File: config.mk
export PLATFORM = ihp-sg13g2
export DESIGN_NAME = exc_track
export DESIGN_NICKNAME = d
export VERILOG_FILES = /design/src/rtl/exc_track.sv
export SDC_FILE = /design/constraint.sdc
export NUM_CORES = 1
export LEC_CHECK = 0
export ABC_AREA = 1
export BUFFER_PORTS_ARGS = -buffer_cell sg13g2_buf_4
export CAP_MARGIN = 20
export CORE_ASPECT_RATIO = 1.4
export CORE_MARGIN = 17
export CORE_UTILIZATION = 59
export DETAILED_ROUTE_END_ITERATION = 10
export GPL_TIMING_DRIVEN = 1
export HOLD_SLACK_MARGIN = 0.06
export PLACE_DENSITY = 0.89
export SYNTH_ARGS = -nofsm -noshare
export SYNTH_HDL_FRONTEND = slang
export SYNTH_SLANG_ARGS = --single-unit
File: constraint.sdc
create_clock -name clk -period 3.3 [get_ports clk]
set_clock_uncertainty 0.1 [all_clocks]
set_input_delay 0.99 -clock clk [delete_from_list [all_inputs] [get_ports clk]]
set_output_delay 0.99 -clock clk [all_outputs]
set_load 0.01 [all_outputs]
File: src/rtl/exc_track.sv
// -----------------------------------------------------------------------------
// exc_track
//
// Exception and interrupt tracker for a five-stage MIPS pipeline.
// Faults are detected in F (fetch address), D (reserved instruction and
// syscall) and E (data address and arithmetic overflow). Each fault travels
// down a D/E/M register chain together with its PC and delay-slot flag. A
// stage only checks for a new fault when nothing earlier has already faulted,
// so the earliest-stage fault wins. At M the masked hardware interrupts are
// merged in, and a single request with code, EPC and BD goes to CP0.
//
// Ports
//   clk, reset          clock, synchronous active-high reset
//   en_D                D register load enable (low = stall)
//   clr_D/clr_E/clr_M   per-stage flush from the hazard unit
//   pc_F, bd_F          fetch PC and its delay-slot flag
//   ri_D, sys_D         reserved instruction / syscall from the decoder
//   mem_op_E, mem_sz_E  E-stage memory operation and access size
//   addr_E              E-stage data address
//   ovf_E, ovchk_E      ALU overflow, instruction traps on overflow
//   hw_int, im, ie, exl interrupt lines, mask and CP0 status bits
//   req                 take an exception or interrupt this cycle
//   code, epc, bd       ExcCode, return PC and delay-slot flag for CP0
//   clr_instr_D         the D instruction must decode as a nop
// -----------------------------------------------------------------------------
module exc_track #(
   parameter logic [31:0] TEXT_LO    = 32'h0000_3000,
   parameter logic [31:0] TEXT_HI    = 32'h0000_6ffc,
   parameter logic [31:0] DM_HI      = 32'h0000_2fff,
   parameter int          NDEV       = 2,
   parameter logic [31:0] DEV_BASE   = 32'h0000_7f00,
   parameter logic [31:0] DEV_STRIDE = 32'h0000_0010,
   parameter int          DEV_SIZE   = 12,
   parameter int          DEV_RO_OFF = 8
) (
   input  logic        clk,
   input  logic        reset,
   input  logic        en_D,
   input  logic        clr_D,
   input  logic        clr_E,
   input  logic        clr_M,
   input  logic [31:0] pc_F,
   input  logic        bd_F,
   input  logic        ri_D,
   input  logic        sys_D,
   input  logic [1:0]  mem_op_E,
   input  logic [1:0]  mem_sz_E,
   input  logic [31:0] addr_E,
   input  logic        ovf_E,
   input  logic        ovchk_E,
   input  logic [5:0]  hw_int,
   input  logic [5:0]  im,
   input  logic        ie,
   input  logic        exl,
   output logic        req,
   output logic [4:0]  code,
   output logic [31:0] epc,
   output logic        bd,
   output logic        clr_instr_D
);

   localparam logic [4:0] EXC_NONE = 5'd0;
   localparam logic [4:0] EXC_INT  = 5'd0;
   localparam logic [4:0] EXC_ADEL = 5'd4;
   localparam logic [4:0] EXC_ADES = 5'd5;
   localparam logic [4:0] EXC_SYS  = 5'd8;
   localparam logic [4:0] EXC_RI   = 5'd10;
   localparam logic [4:0] EXC_OV   = 5'd12;

   localparam logic [1:0] OP_LOAD  = 2'b01;
   localparam logic [1:0] OP_STORE = 2'b10;
   localparam logic [1:0] OP_NONE  = 2'b00;
   localparam logic [1:0] SZ_HALF  = 2'b01;
   localparam logic [1:0] SZ_WORD  = 2'b10;

   // Stage registers
   logic [4:0]  code_D, code_E, code_M;
   logic [31:0] pc_D, pc_E, pc_M;
   logic        bd_D, bd_E, bd_M;
   logic        valid_D, valid_E, valid_M;

   // Per-stage code after that stage's own check
   logic [4:0]  f_code, d_code, e_code;

   logic        int_p;
   logic        flush;

   // ---------------------------------------------------------------- F check
   always_comb begin
      f_code = EXC_NONE;
      if (pc_F[1:0] != 2'b00 || pc_F < TEXT_LO || pc_F > TEXT_HI)
         f_code = EXC_ADEL;
   end

   // ---------------------------------------------------------------- D check
   always_comb begin
      d_code = code_D;
      if (code_D == EXC_NONE) begin
         if (ri_D)
            d_code = EXC_RI;
         else if (sys_D)
            d_code = EXC_SYS;
      end
   end

   // ---------------------------------------------------------------- E check
   logic [31:0] dev_base;
   logic        in_dev;
   logic        ro_hit;
   logic        in_dm;
   logic        misaligned;
   logic        addr_bad;
   logic        is_load, is_store;

   always_comb begin
      dev_base = '0;
      in_dev   = 1'b0;
      ro_hit   = 1'b0;
      for (int k = 0; k < NDEV; k++) begin
         dev_base = DEV_BASE + DEV_STRIDE * 32'(k);
         if (addr_E >= dev_base && addr_E <= dev_base + 32'(DEV_SIZE) - 32'd1)
            in_dev = 1'b1;
         // A word store touching any byte of the read-only word faults.
         if (addr_E >= dev_base + 32'(DEV_RO_OFF) &&
             addr_E <= dev_base + 32'(DEV_RO_OFF) + 32'd3)
            ro_hit = 1'b1;
      end
   end

   always_comb begin
      is_load    = (mem_op_E == OP_LOAD);
      is_store   = (mem_op_E == OP_STORE);
      in_dm      = (addr_E <= DM_HI);
      misaligned = (mem_sz_E == SZ_WORD && addr_E[1:0] != 2'b00) ||
                   (mem_sz_E == SZ_HALF && addr_E[0]);
      // ovf_E here means the address computation itself wrapped.
      addr_bad   = misaligned | ovf_E | ~(in_dm | in_dev) |
                   (in_dev & (mem_sz_E != SZ_WORD));
   end

   always_comb begin
      e_code = code_E;
      if (code_E == EXC_NONE) begin
         if (is_load && addr_bad)
            e_code = EXC_ADEL;
         else if (is_store && (addr_bad || ro_hit))
            e_code = EXC_ADES;
         else if (mem_op_E == OP_NONE && ovchk_E && ovf_E)
            e_code = EXC_OV;
      end
   end

   // ---------------------------------------------------------------- M merge
   always_comb begin
      int_p       = (|(hw_int & im)) & ie & ~exl;
      req         = valid_M & ~exl & (int_p | (code_M != EXC_NONE));
      code        = int_p ? EXC_INT : code_M;
      epc         = bd_M ? (pc_M - 32'd4) : pc_M;
      bd          = bd_M;
      clr_instr_D = (code_D != EXC_NONE) | ri_D | sys_D;
      // CP0 takes the request in the same cycle, so everything younger
      // than M is discarded on the following edge.
      flush       = req;
   end

   // ---------------------------------------------------------------- registers
   // A cleared stage keeps its pc so the slot still reports a sensible
   // address if it reaches M as a bubble.
   always_ff @(posedge clk) begin
      if (reset) begin
         code_D  <= EXC_NONE;
         pc_D    <= TEXT_LO;
         bd_D    <= 1'b0;
         valid_D <= 1'b0;
         code_E  <= EXC_NONE;
         pc_E    <= TEXT_LO;
         bd_E    <= 1'b0;
         valid_E <= 1'b0;
         code_M  <= EXC_NONE;
         pc_M    <= TEXT_LO;
         bd_M    <= 1'b0;
         valid_M <= 1'b0;
      end else begin
         if (clr_D || flush) begin
            code_D  <= EXC_NONE;
            bd_D    <= 1'b0;
            valid_D <= 1'b0;
         end else if (en_D) begin
            code_D  <= f_code;
            pc_D    <= pc_F;
            bd_D    <= bd_F;
            valid_D <= 1'b1;
         end

         if (clr_E || flush) begin
            code_E  <= EXC_NONE;
            bd_E    <= 1'b0;
            valid_E <= 1'b0;
         end else begin
            code_E  <= d_code;
            pc_E    <= pc_D;
            bd_E    <= bd_D;
            valid_E <= valid_D;
         end

         if (clr_M || flush) begin
            code_M  <= EXC_NONE;
            bd_M    <= 1'b0;
            valid_M <= 1'b0;
         end else begin
            code_M  <= e_code;
            pc_M    <= pc_E;
            bd_M    <= bd_E;
            valid_M <= valid_E;
         end
      end
   end

endmodule

==> results of run 1 <==
worst max-delay path, stage by stage, from the launching register on:
cell and delay (ns):
dfrbpq_1 0.22, inv_4 0.04, nand3_1 0.14, nor2_2 0.12
nand3b_1 0.16, nor2_2 0.10, nand3_1 0.14, nor4_2 0.17
nand2_2 0.10, nor3_2 0.18, nand3b_1 0.16, buf_1 0.10
nand2_1 0.04, buf_4 0.10
layer usage:
metal	global-route usage, %	part of all wire [%]
Metal2	30.3	57
Metal3	14.5	38
Metal4	0.360	4.7
Metal5	0	0
power breakdown:
| group | internal, µW | switching [µW] |
|---|---|---|
| logic | 127 | 147 |
| clock network | 727 | 355 |
| registers | 1890 | 28.9 |
Yosys cell counts (all sizes together):
master / count
dfrbpq: 110
a21oi: 107
o21ai: 107
inv: 98
nand2: 49
nor2: 39
buf: 34
nand3: 14
nor3: 13
nor2b: 11
nor4: 11
xnor2: 10
a21o: 6
nand2b: 5
nand3b: 5
nand4: 5
a221oi: 2
or2: 2
xor2: 2
and2: 1
and3: 1
tiehi: 1
tielo: 1
cell families after synthesis:
| kind of cell | Yosys count |
|---|---|
| compound gates | 222 |
| xor+xnor | 12 |
| buf+inv | 132 |
| flops | 110 |
| other cells | 2 |
| simple gates | 156 |
area by class of cell:
cell class	count	area [µm²]	area share [%]
multi-input cells	390	3560	26.7
clock buffers	17	749	5.62
tie cells	111	806	6.04
flip-flops and latches	110	5390	40.4
clock inverters	2	10.9	0.0816
repair buffers	183	2280	17.1
inverters	98	548	4.11
registers in the layout (all words and copies together) (netlist names):
name     cells
pc_D        32
bd_D         1
bd           1
code_M       4
valid_M      1
code_E       3
bd_E         1
valid_E      1
pc_M        32
pc_E        32
valid_D      1
code_D       1
worst min path at each step:
stage,endpoint,cells after the start
CTS,bd,1
global placement,valid_M,1
floorplan,bd,1
global route,bd,1
detailed placement,valid_M,1
finish,bd,1
metrics by stage:
step	util [%]	total power [µW]
floorplan	-	2060
global placement	78.6	2180
detailed placement	78.6	2200
CTS	83.3	3280
global route	83.8	3370
finish	83.8	3270
what timing repair did:
item	in CTS	in global routing
hold buffers	0	0
endpoints found under the setup margin	0	6
setup buffers	0	10
==> results.tsv, run 1 <==
metric	value	unit
drv_cap	0	
worst_pin_slew	0.411	ns
layout_setup_ws	0.148	ns
place_hpwl	17000	µm
setup_viol	0	
hold_path.startpoint	bd_E	
grt_pass1_wl	32500	µm
drc	0	
diodes	0	
drv_fanout	1	
first_global_vias	4940	
cts_resized	0	
nets	1004	
grt_use_total	10.9	%
status	finished with violations	
clk-insertion-delay-late	0.30	ns
synth_comb_area_leader	compound AO/OA/AOI/OAI gates	
hp-class	reg -> reg	
synth_top_area_share	55.2	%
rr_worst_depth	10	
yosysTopAreaCell	dfrbpq_1	
worstPathMaxFanout	5	
cts_tree	built	
synthMuxAreaShare	0	%
taps	0	
grt_overflow	0	
dpl.cell_count	882	
synth_area	9750	µm²
r2r_slack	1.49	ns
end_kind	output port	
violations	fanout limit	
viasPerCell	5.60	
wl_per_cell	23.2	µm
synth-simple-area-share	13.7	%
path_clk_slew	0.03	ns
final_common_cell	buf_4	
startpoint	pc_M[2]	
worstPathArrival	2.06	ns
die_h	186	µm
cts_root_buffer	buf_8	
cts_buffers	17	
pin_count	133	
synth_compound_gate_area_share	21.0	%
n_fill_cell	562	
grt_max_degree	17	
timing.hold.ws	0.164	ns
finalCritPeriodShare	95.5	%
final-max-slew-violation-count	0	
wl_metal4	1000	µm
coreArea	15900	µm²
syn_avg_cell_area	15.4	µm²
crit_end	epc[30]	
synthXorXnorAreaFrac	1.79	%
ys_seq_area_share	55.2	%
cp.required	2.21	ns
finalNonFillerCells	911	
routed_wl	21100	µm
clockBufferDepth	2	
r2r-start	code_M[2]	
synthTopCellsByArea	dfrbpq_1, a21oi_1, o21ai_1, inv_1, nand2_1	
portBuffers	131	
drtPass1Iterations	5	
num_vias	5101	
antenna_found_initial	0	
peakVddDrop	3180	µV
cp-start-kind	flip-flop	
ant_nets	0	
place.gp.congestion	0.523	
power.leakage	0.273	µW
pre_cts_slack	0.389	ns
start_util	61.3	%
final_cell_mix	buf_4, dfrbpq_1, tiehi	
wl_metal3	8090	µm
finalHoldViolCount	0	
yosys_register_bits	110	
max_freq	317	MHz
yosys.cell_types.count	29	
metal2Wirelength	12100	µm
powerDensity	245	nW/µm²
ys_warn_count	1	
min_period	3.15	ns
stdcell_area	13300	µm²
synthCells	634	
fin_tns_setup	0	ns
area_delta_synth_final	36.8	%
relSlewSlack	83.6	%
num_rows	39	
drt_iter0_drc	320	
path_class	reg -> out	
cts-htree-levels	4	
r2r-end	pc_M[28]	
clock-sinks	110	
drive_above_1_share	17.5	%
chipWidth	143	µm
dieArea	26600	µm²
place_area	12500	µm²
(Power assumes the default switching activity.)
==> inputs of run 2 (changes only) <==
- ABC_AREA: 1 -> 0
==> run 2 against run 1 <==
  * Final area down 0.41%
  * The flow still finishes with violations (fanout limit)
  * Highest routed layer unchanged
  * Clock power hardly changed
  * Utilization shrank 3.1 points
  * Via count decreased by 2.3%
  * First-iteration DRC count down 13%
  * Fmax up 7.4%
  * Clock-buffer cell count did not move
==> results.tsv, run 2 <==
metric	value	unit	change
status	finished with violations		
cts_root_buffer	buf_8		
dieArea	26900	µm²	+1.1%
grt_use_total	10.8	%	-0.087 points
peakVddDrop	5890	µV	+85%
die_h	187	µm	+0.58%
largest_registers	pc_D (32), pc_E (32), pc_M (32)		
yosysTopAreaCell	dfrbpq_1		
synth-main-ff-cell	dfrbpq_1		
final_cell_mix	nand2_1, buf_4, dfrbpq_1, tiehi, a21oi_1		
first_global_vias	5006		+1.3%
yosys_register_bits	110		unchanged
cp-start-kind	primary input		
rsz0062_at_grt	no		
place_area	12500	µm²	+0.14%
synth_area	9890	µm²	+1.4%
coreArea	16500	µm²	+3.5%
drtPass1Iterations	4		-1
ys_seq_area_share	54.5	%	-0.77 points
worst_pin_slew	0.579	ns	+0.169 ns
yosys.cell_count.top_type	nand2_1		
clk-insertion-delay-late	0.30	ns	about the same
fin_tns_setup	0	ns	unchanged
cts_resized	0		unchanged
place.gp.congestion	0.540		+3.2%
routed_wl	21200	µm	about the same
yosys.cell_types.count	32		+10%
num_rows	40		+2.6%
synth_top_area_share	54.5	%	-0.77 points
wl_per_cell	24.2	µm	+4.3%
seqPwrFrac	59.2	%	+0.6 points
pre_cts_slack	0.391	ns	+0.00230 ns
clkPwrFrac	34.9	%	+1.9 points
cell_internal_pwr	2650	µW	-3.3%
grt_pass1_wl	33100	µm	+1.8%
finalHoldViolCount	0		unchanged
synth_common_cells	nand2_1, dfrbpq_1, a21oi_1		
final_common_cell	nand2_1		
syn_avg_cell_area	16.0	µm²	+4.0%
p_sw	475	µW	-11%
drv_fanout	1		unchanged
ys_warn_count	1		unchanged
power.leakage	0.303	µW	+11%
synthCells	618		-2.5%
cts_tree	built		
chipWidth	143	µm	+0.54%
min_period	2.93	ns	-0.217 ns
worstPathArrival	1.84	ns	-0.22 ns
stdcell_area	13300	µm²	-0.41%
cts_buffers	17		unchanged
end_kind	output port		
path_class	in -> out		
power_frac_comb	5.9	%	-2.5 points
area_delta_synth_final	34.3	%	
drive_above_1_share	18.0	%	+0.51 points
relSlewSlack	76.9	%	-6.7 points
violations	fanout limit		
grt_overflow	0		unchanged
num_vias	4985		-2.3%
cts_hold_buf	0		unchanged
setup_viol	0		unchanged
drt_iter0_drc	278		-13%
clock-sinks	110		unchanged
diodes	0		unchanged
pin_count	133		unchanged
drc	0		unchanged
place_hpwl	16600	µm	-2.7%
max_freq	341	MHz	+7.4%
post_cts.repair.setup_buffers	0		unchanged
hp-class	reg -> reg		
path_clk_slew	0.03	ns	about the same
taps	0		unchanged
finalCritPeriodShare	88.9	%	-6.6 points
viasPerCell	5.70		+1.9%
drv_cap	0		unchanged
cts-htree-levels	4		unchanged
grt_max_degree	17		unchanged
final-max-slew-violation-count	0		unchanged
clockBufferDepth	2		unchanged
cp.required	2.21	ns	about the same
antenna_found_initial	0		unchanged
swShare	15.2	%	-1.0 points
portBuffers	130		-0.76%
powerDensity	235	nW/µm²	-4.1%
nets	967		-3.7%
synthTopCellsByArea	dfrbpq_1, nand2_1, a21oi_1, xor2_1, nor4_1		
worstPathMaxFanout	5		unchanged
ant_nets	0		unchanged
layout_setup_ws	0.366	ns	+0.217 ns
start_util	60.0	%	-1.2 points
[run 2: per-layer routing]
metal	wire, µm	global-route usage, %
Metal4	921	0.410
Metal2	12400	29.7
Metal3	7890	14.3
Metal5	0	0
[run 2: final timing paths]
kind | from | end | slack (ns) | depth (start not counted)
worst min-delay path | valid_E | valid_M | 0.16 | 1
worst max register to register | code_M[2] | pc_M[16] | 1.58 | 6
worst min register to register | valid_E | valid_M | 0.16 | 1
worst max-delay path | ie | req | 0.37 | 5
[run 2: cell type report]
cell class,count,area (µm²)
Clock inverter,2,10.9
Multi-Input combinational cell,454,4090
Timing Repair Buffer,175,2220
Fill cell,614,3190
Sequential cell,110,5390
Tie cell,111,806
Inverter,5,27.2
Clock buffer,17,749
[run 2: power by group through the flow]
stage          combinational [µW]  clock [µW]  sequential, µW
2_1_floorplan                87.0           0            1860
6_report                      186        1090            1850
3_3_place_gp                  171           0            1870
4_1_cts                       181        1100            1850
5_1_grt                       204        1150            1850
3_5_place_dp                  179           0            1870
[run 2: logic make-up (layout without fill, tap and decap cells)]
| group | Yosys count | in the layout | share of synthesized area [%] |
|---|---|---|---|
| other | 2 | 111 | 0.147 |
| buffers and inverters | 52 | 199 | 4.05 |
| flip-flops | 110 | 110 | 54.5 |
| XOR/XNOR | 27 | 27 | 3.96 |
| AND/OR/NAND/NOR | 303 | 303 | 25.7 |
| AO/OA/AOI/OAI | 124 | 124 | 11.6 |
[run 2: stage by stage]
step / total power (µW) / utilization [%] / cells / hold WS (ns)
floorplan: 1950 / - / 727 / 0.144
global placement: 2040 / 76.0 / 855 / 0.148
detailed placement: 2050 / 76.0 / 855 / 0.150
CTS: 3140 / 80.6 / 874 / 0.157
global route: 3210 / 80.6 / 874 / 0.170
finish: 3130 / 80.6 / 874 / 0.160
[run 2: critical path: stages]
cell     delay, ns
buf_4         0.06
nor2b_1       0.14
nand2_1       0.18
o21ai_1       0.29
buf_4         0.18
==> inputs of run 3 (changes only) <==
- CORE_ASPECT_RATIO: 1.4 -> 0.75
==> run 3 against run 2 <==
  * The flow still finishes with violations (fanout limit)
  * Fmax up 2.3%
  * Clock-buffer cell count did not move
  * Combinational power grew 3%
  * Final area up 0.40%
  * Utilization increased by 1.1 points
  * Hold slack lost 0.0030 ns
  * Non-clock buffer count increased by 7
  * Clock power is essentially flat
==> results.tsv, run 3 (synthesis gave the netlist of run 2 again) <==
metric	value	unit	change
status	finished with violations		
violations	fanout limit		
chipWidth	184	µm	+28%
crit_end	code[3]		
cell_internal_pwr	2650	µW	about the same
clkPwrFrac	35.1	%	+0.2 points
ant_nets	0		unchanged
clockBufferDepth	2		unchanged
grt_overflow	0		unchanged
fin_tns_setup	0	ns	unchanged
final_common_cell	nand2_1		
pin_count	133		unchanged
path_clk_slew	0.03	ns	about the same
final_cell_mix	nand2_1, buf_4, dfrbpq_1, tiehi, a21oi_1		
place_hpwl	17300	µm	+4.6%
finalCritPeriodShare	86.9	%	-2.0 points
drc	0		unchanged
cts_hold_buf	0		unchanged
cp.required	2.21	ns	about the same
grt_pass1_wl	36200	µm	+9.2%
power_frac_comb	6.1	%	+0.2 points
worstPathArrival	1.78	ns	-0.06 ns
portBuffers	130		unchanged
cts-htree-levels	4		unchanged
grt_max_degree	17		unchanged
taps	0		unchanged
coreArea	16300	µm²	-0.99%
diodes	0		unchanged
dieArea	26800	µm²	-0.13%
first_global_vias	5260		+5.1%
seqPwrFrac	58.8	%	-0.4 points
die_h	146	µm	-22%
viasPerCell	5.90		+3.4%
path_class	in -> out		
max_freq	349	MHz	+2.3%
layout_setup_ws	0.431	ns	+0.0651 ns
num_rows	29		-28%
cts_tree	built		
r2r_slack	1.51	ns	-0.07 ns
cts_root_buffer	buf_8		
r2r-end	pc_E[2]		
pre_cts_slack	0.482	ns	+0.0907 ns
cts_resized	0		unchanged
drv_fanout	1		unchanged
wl_per_cell	26.8	µm	+11%
p_sw	497	µW	+4.6%
rsz0062_at_grt	no		
end_kind	output port		
hp-class	reg -> reg		
worstPathMaxFanout	4		-1
routed_wl	23600	µm	+12%
place.gp.congestion	0.526		-2.7%
finalHoldViolCount	0		unchanged
clock-sinks	110		unchanged
cts_buffers	17		unchanged
grt_use_total	11.8	%	+1.1 points
r2r-start	code_M[2]		
drtPass1Iterations	5		+1
startpoint	im[4]		
clk-insertion-delay-late	0.30	ns	about the same
num_vias	5194		+4.2%
relSlewSlack	74.7	%	-2.2 points
swShare	15.8	%	+0.59 points
final-max-slew-violation-count	0		unchanged
min_period	2.87	ns	-0.0651 ns
antenna_found_initial	0		unchanged
peakVddDrop	4290	µV	-27%
rr_worst_depth	6		unchanged
power.leakage	0.295	µW	-2.5%
area_delta_synth_final	34.8	%	
drv_cap	0		unchanged
start_util	60.6	%	+0.60 points
powerDensity	236	nW/µm²	+0.35%
drive_above_1_share	17.9	%	-0.029 points
n_fill_cell	580		-5.5%
setup_viol	0		unchanged
drt_iter0_drc	398		+43%
largest_registers	pc_D (32), pc_E (32), pc_M (32)		
cp-start-kind	primary input		
nets	974		+0.72%
worst_pin_slew	0.635	ns	+0.0553 ns
post_cts.repair.setup_buffers	0		unchanged
run 3: cell types whose count changed in the layout (fill, tap and decap cells not counted):
cell	previous run	this run
buf_2	2	3
buf_1	43	49
run 3: power groups by stage:
stage          Sequential, µW  Combinational, µW  Clock [µW]
6_report                 1850                192        1110
5_1_grt                  1850                209        1160
4_1_cts                  1850                185        1110
3_5_place_dp             1870                181           0
3_3_place_gp             1870                172           0
2_1_floorplan            1860               87.0           0
run 3: how the worst min path moves through the flow:
| stage | start | to | slack (ns) | cells past startpoint |
|---|---|---|---|---|
| 2_1_floorplan | bd_E | bd | 0.14 | 1 |
| 3_3_place_gp | valid_E | valid_M | 0.15 | 1 |
| 3_5_place_dp | valid_E | valid_M | 0.15 | 1 |
| 4_1_cts | valid_E | valid_M | 0.16 | 1 |
| 5_1_grt | valid_E | valid_M | 0.17 | 1 |
| 6_report | valid_E | valid_M | 0.16 | 1 |
run 3: stage by stage:
step	power (µW)	util (%)	cell area, µm²	hold WS, ns	cells
CTS	3150	81.8	13300	0.163	881
finish	3150	81.8	13300	0.157	881
global route	3220	81.8	13300	0.169	881
global placement	2040	77.1	12600	0.146	862
detailed placement	2050	77.1	12600	0.150	862
floorplan	1950	-	10700	0.144	727
run 3: worst max-delay path: stages:
cell	delay (ns)
buf_4	0.06
a22oi_1	0.11
nand3_1	0.21
nand2_1	0.19
and2_1	0.13
buf_4	0.09
run 3: area by class of cell:
class	instances	area, µm²	share of cell area [%]
Multi-Input combinational cell	454	4090	30.6
Tie cell	111	806	6.04
Sequential cell	110	5390	40.4
Timing Repair Buffer	182	2270	17.0
Clock inverter	2	10.9	0.0816
Inverter	5	27.2	0.204
Clock buffer	17	749	5.62
run 3: per-layer routing:
layer   share of wire [%]  wire length [µm]  vias to the layer above  track usage [%]
Metal5                  0                 0                        -                0
Metal4                6.2              1460                        0            0.919
Metal3                 40              9490                      219             16.9
Metal2                 54             12700                     2396             31.3
Metal1                  -                 -                     2579                -
